--- src/rtl/drac_pkg.sv ---
// Shared decode/issue types and sizing for the front-end pipeline.
//   NUM_SCALAR_INSTR              : lanes per cycle through the ID->IR boundary
//   INSTRUCTION_QUEUE_NUM_ENTRIES : depth of the ID->IR instruction queue (power of two)
//   iq_ptr_t / iq_num_t           : queue pointer and occupancy count types
//   id_ir_stage_t                 : one decoded instruction handed from ID to IR
package drac_pkg;

    localparam int NUM_SCALAR_INSTR              = 2;
    localparam int INSTRUCTION_QUEUE_NUM_ENTRIES = 16;

    typedef logic [$clog2(INSTRUCTION_QUEUE_NUM_ENTRIES)-1:0] iq_ptr_t;
    typedef logic [$clog2(INSTRUCTION_QUEUE_NUM_ENTRIES):0]   iq_num_t;

    typedef struct packed {
        logic        valid;
        logic [39:0] pc;
        logic [31:0] inst;
    } instr_t;

    typedef struct packed {
        instr_t      instr;
        logic [3:0]  ex_cause;
        logic        ex_valid;
    } id_ir_stage_t;

endpackage

--- src/rtl/instr_queue.sv ---
// In-order multi-lane instruction queue between decode (ID) and issue/rename (IR).
// Accepts up to NUM_SCALAR_INSTR instructions per cycle and presents up to
// NUM_SCALAR_INSTR head entries, popped by per-lane read strobes.
//   clk_i           : clock, all state updates on rising edge
//   rst_i           : synchronous active-high reset (priority over flush_i)
//   instruction_S_i : lanes to enqueue; valid lanes form a prefix from lane 0
//   flush_i         : discard all contents, overrides push/pop
//   read_head_S_i   : lane k pops entry head+k; strobes form a prefix from lane 0
//   instruction_S_o : entry at head+k, valid forced low when k >= num
//   full_o          : fewer than NUM_SCALAR_INSTR free slots (registered num only)
//   empty_o         : queue holds no entries (registered num only)
module instr_queue
    import drac_pkg::*;
(
    input  logic                                  clk_i,
    input  logic                                  rst_i,
    input  id_ir_stage_t [NUM_SCALAR_INSTR-1:0]   instruction_S_i,
    input  logic                                  flush_i,
    input  logic         [NUM_SCALAR_INSTR-1:0]   read_head_S_i,
    output id_ir_stage_t [NUM_SCALAR_INSTR-1:0]   instruction_S_o,
    output logic                                  full_o,
    output logic                                  empty_o
);

    localparam int DEPTH = INSTRUCTION_QUEUE_NUM_ENTRIES;
    localparam int N     = NUM_SCALAR_INSTR;

    id_ir_stage_t mem [DEPTH];
    iq_ptr_t      head;
    iq_ptr_t      tail;
    iq_num_t      num;

    iq_num_t      push_cnt;
    iq_num_t      pop_cnt;
    logic         push_run;
    logic         pop_run;

    // Full/empty depend only on registered num, so a same-cycle pop can never
    // open room for a push that full_o already refused.
    assign full_o  = (num > iq_num_t'(DEPTH - N));
    assign empty_o = (num == '0);

    // Only the leading run of valid lanes / strobes counts; pops beyond the
    // current occupancy are ignored. A full queue drops the whole push.
    always_comb begin
        push_cnt = '0;
        pop_cnt  = '0;
        push_run = 1'b1;
        pop_run  = 1'b1;
        for (int k = 0; k < N; k++) begin
            push_run = push_run & instruction_S_i[k].instr.valid;
            if (push_run) begin
                push_cnt = push_cnt + iq_num_t'(1);
            end
            pop_run = pop_run & read_head_S_i[k] & (iq_num_t'(k) < num);
            if (pop_run) begin
                pop_cnt = pop_cnt + iq_num_t'(1);
            end
        end
        if (full_o) begin
            push_cnt = '0;
        end
    end

    always_ff @(posedge clk_i) begin
        if (rst_i || flush_i) begin
            head <= '0;
            tail <= '0;
            num  <= '0;
        end else begin
            // Pointer arithmetic wraps modulo DEPTH, so a push spanning the end
            // of the array lands at index 0 in the same cycle.
            for (int k = 0; k < N; k++) begin
                if (iq_num_t'(k) < push_cnt) begin
                    mem[tail + iq_ptr_t'(k)] <= instruction_S_i[k];
                end
            end
            tail <= tail + iq_ptr_t'(push_cnt);
            head <= head + iq_ptr_t'(pop_cnt);
            num  <= num + push_cnt - pop_cnt;
        end
    end

    // Read side is combinational from registered head/num; there is no bypass
    // from the write port, so a push is visible one cycle later at the earliest.
    always_comb begin
        for (int k = 0; k < N; k++) begin
            instruction_S_o[k] = mem[head + iq_ptr_t'(k)];
            if (iq_num_t'(k) >= num) begin
                instruction_S_o[k].instr.valid = 1'b0;
            end
        end
    end

endmodule

--- config.mk ---
export PLATFORM = asap7
export DESIGN_NAME = instr_queue
export DESIGN_NICKNAME = d
export VERILOG_FILES = /design/src/rtl/drac_pkg.sv /design/src/rtl/instr_queue.sv
export SDC_FILE = /design/constraint.sdc
export NUM_CORES = 2
export LEC_CHECK = 0
export BUFFER_PORTS_ARGS = -buffer_cell BUFx4_ASAP7_75t_R
export CAP_MARGIN = 25
export CORE_ASPECT_RATIO = 1.5
export CORE_UTILIZATION = 63
export CORNER = BC
export CTS_CLUSTER_SIZE = 8
export DETAILED_ROUTE_END_ITERATION = 10
export PLACE_DENSITY_LB_ADDON = 0.2
export RECOVER_POWER = 50
export SLEW_MARGIN = 20
export SYNTH_ARGS = -nofsm -noshare
export SYNTH_HDL_FRONTEND = slang
export SYNTH_SLANG_ARGS = --single-unit
--- constraint.sdc ---
# times in ps, capacitances in fF
create_clock -name clk_i -period 410 [get_ports clk_i]
set_input_delay 123 -clock clk_i [delete_from_list [all_inputs] [get_ports clk_i]]
set_output_delay 123 -clock clk_i [all_outputs]
set_load 2 [all_outputs]
==> impl_metrics.toml <==
[run_status]
status = "complete, but fails checks"
violations = "capacitance limit, slew limit, setup timing"

[setup_path]
worst_path_max_delay_cell = "OA211x2"
crit_family = "compound AO/OA/AOI/OAI gates"
startpoint_type = "register"
reg2reg_depth = 6
cp.required_ps = 287
arrival_ps = 401
r2r_setup_slack_ps = -43
path_class = "reg -> out"
startpoint = "head[1]"
cp-end-kind = "output port"
max_stage_delay_ps = 71
path_common_cell = "OA211x2"
path_depth = 7
cp_num_buf_inv = 3
crit_chain = "BUFx6f > BUFx12f > OA211x2 > OR3x1 > OA211x2 > AO21x1 > BUFx4"
reg2reg_to = "mem[14][31]"
crit_path_max_fanout = 62
rr_startpoint = "num[3]"
crit_end = "instruction_S_o[75]"

[detailed_routing]
post-route-drc-count = 0
routed-via-count = 108000
top_layer_used = "M7"
wl_m2_um = 10300
via_per_inst = 10.8
firstDrtPassIters = 7
drt_iter0_drc = 4576
ant_nets = 0
m3_length_um = 20600
wl_per_cell_um = 4.29
dr_wl_m4_um = 9630
finalWirelength_um = 43300

[sta]
finalHoldViolCount = 0
post-route-min-period_ps = 524
finalSetupTns_ps = -14212
maxSlewHeadroom_pct = -0.697
fin_crit_sh_pct = 128
skew_ps = 7.90
max_freq_ghz = 1.91
slew_violations = 10
rsz0062_at_grt = "true"
setup_viol = 300
worstMarginPinSlew_ps = 322
setup_ws_ps = -114

[pwr]
p_sw_mw = 4.58
vdd.ir_drop.worst_v = 0.00754
power_density_mw_per_mm2 = 14100
total_power_mw = 18.3
comb_power_share_pct = 24.9
p_leak_nw = 1030
clkPwrFrac_pct = 44.7
p_int_mw = 13.7
seqPwrFrac_pct = 30.4
p_sw_share_pct = 25.1

[logic_synthesis]
synth_compound_area_share_pct = 39.8
synth_xor_area_share_pct = 0.152
synth.area.top_cells = "DFFHQNx1 (32%), AO21x1 (8.6%), OA211x2 (8.3%)"
synthesis.nets = 9727
synth_cell_type_count = 42
syn-cell-area_sq_mm = 0.00116
netlist_instances = 9563
ys_seq_elements = 1261
synth_comb_area_leader = "compound AO/OA/AOI/OAI gates"
synth_area_leader_cell = "DFFHQNx1"
async_reset_ff_share_pct = 0
ys_seq_area_share_pct = 31.8
yosys.area.top_type_share_pct = 31.8
ys_warn_count = 1
synth_area_per_cell_sq_um = 0.121
ys.flop_type = "DFFHQNx1"
synth_fa_ha_area_share_pct = 0.0529
synth-simple-area-share_pct = 17.3

[flow_run]
maxCapViolations = 1

[clocking]
clock-sinks = 1261
cts_inserted_buffers = 183
clkSlewWorstSetupHoldPaths_ps = 9
clock-root-buffer = "BUFx16f"
postCtsHoldBufs = 0
clk_path_buf_depth = 4
h-tree-depth = 4
clock_latency_ps = 96
cts_tree = "built"

[finish]
nFillCells = 9045
nNetsFinal = 9734
antennaDiodeCount = 0
final_layout_size_suffix_gt1_share_pct = 30.0
mostFrequentLayoutCells = "DFFHQNx1 (1,257), AO21x1 (1,134), INVx1 (847), OA211x2 (822), NAND2x1 (726)"
final_common_cell = "DFFHQNx1"
multiInputGateArea_sq_um = 665
utilization_pct = 70.9
synthToLayoutAreaGrowth_pct = 12.0
instances_no_fill = 10100
seq_area_sq_um = 368

[placed_design]
dp_cells = 9666
dp_hpwl_um = 24300
dpl_worst_slack_ps = 9.75
finalWeightedCongestion = 0.644
numPortBuffers = 318

[floorplanning]
rows = 194
die-width_um = 37
coreArea_sq_mm = 0.00183
num_io_pins = 319
die_h_um = 54.5
initial_core_util_pct = 63.3
dieArea_sq_mm = 0.00202

[hold_path]
hold_class = "reg -> reg"

[global_routing]
grt_overflow_total = 0
grt_first_pass_wirelength_um = 58600
grt_max_degree = 82
grtUsageTotal_pct = 24.1
grt_pass1_vias = 91100
==> metal layers <==
layer	track usage [%]	vias up
M6	0.163	35
M7	0.338	-
M1	-	35000
M4	10.5	2324
M2	49.0	56000
M5	8.82	134
M3	49.2	15000
==> flip-flops by register name, summed over array words and instances (netlist names) <==
name and count:
mem 1248, num 5, head 4, tail 4
==> kinds of logic after synthesis <==
logic type,after synthesis
buf+inv,2035
fa+ha+maj,3
flops,1261
compound gates,3984
simple gates,2269
xor+xnor,11
==> power by group through the flow <==
stage               clock, mW  sequential, mW  combinational (mW)
floorplan                   0            5.63                3.21
CTS                      8.11            5.55                4.31
finish                   8.16            5.56                4.54
global placement            0            5.67                4.15
global route             8.29            5.57                4.63
detailed placement          0            5.67                4.18
==> worst reg2reg max path, stage delays in order (launching register included) <==
cell      delay, ps
DFFHQNx1         51
OR4x1            38
AND5x1          102
AND2x2           83
NOR2x1           93
BUFx6f           40
AO21x1           40
==> area by class of cell <==
cell class	instances	share of cell area, %
multi-input cells	6268	51.3
flip-flops and latches	1261	28.4
repair buffers	1005	10.1
clock buffers	212	6.22
inverters	851	2.90
well taps	486	1.09
clock inverters	6	0.0854
==> worst min-delay path by stage <==
stage | start | to | depth (start not counted)
6_report | mem[3][77] | mem[3][77] | 1
3_3_place_gp | mem[3][77] | mem[3][77] | 1
2_1_floorplan | mem[3][77] | mem[3][77] | 1
4_1_cts | mem[3][77] | mem[3][77] | 1
5_1_grt | mem[3][77] | mem[3][77] | 1
3_5_place_dp | mem[3][77] | mem[3][77] | 1
==> Yosys cell counts, types with 30 or more instances <==
master,number
AND2x2,90
AND3x1,170
AO21x1,1144
AO221x1,396
AO222x2,30
AO31x2,38
AO32x1,715
AOI21x1,93
BUFx2,1062
BUFx3,102
DFFHQNx1,1261
INVx1,849
NAND2x1,737
NOR2x1,720
OA211x2,822
OA21x2,228
OA22x2,274
OAI21x1,51
OAI22x1,152
OR2x2,94
OR3x1,420
==> timing repair <==
| item | in CTS | in global routing |
|---|---|---|
| pin swaps | 41 | 102 |
| resized for setup | 300 | 260 |
| cloned | 42 | 35 |
| setup buffers | 57 | 79 |
| endpoints found under the setup margin | 156 | 156 |
==> per-stage QoR <==
| step | cell area, sq um | hold slack (ps) |
|---|---|---|
| finish | 1300 | 34.5 |
| global route | 1300 | 35.9 |
| CTS | 1280 | 34.8 |
| detailed placement | 1170 | 34.5 |
| global placement | 1170 | 34.0 |
| floorplan | 1160 | 33.0 |
No activity file was read; power rests on OpenSTA's default activity.
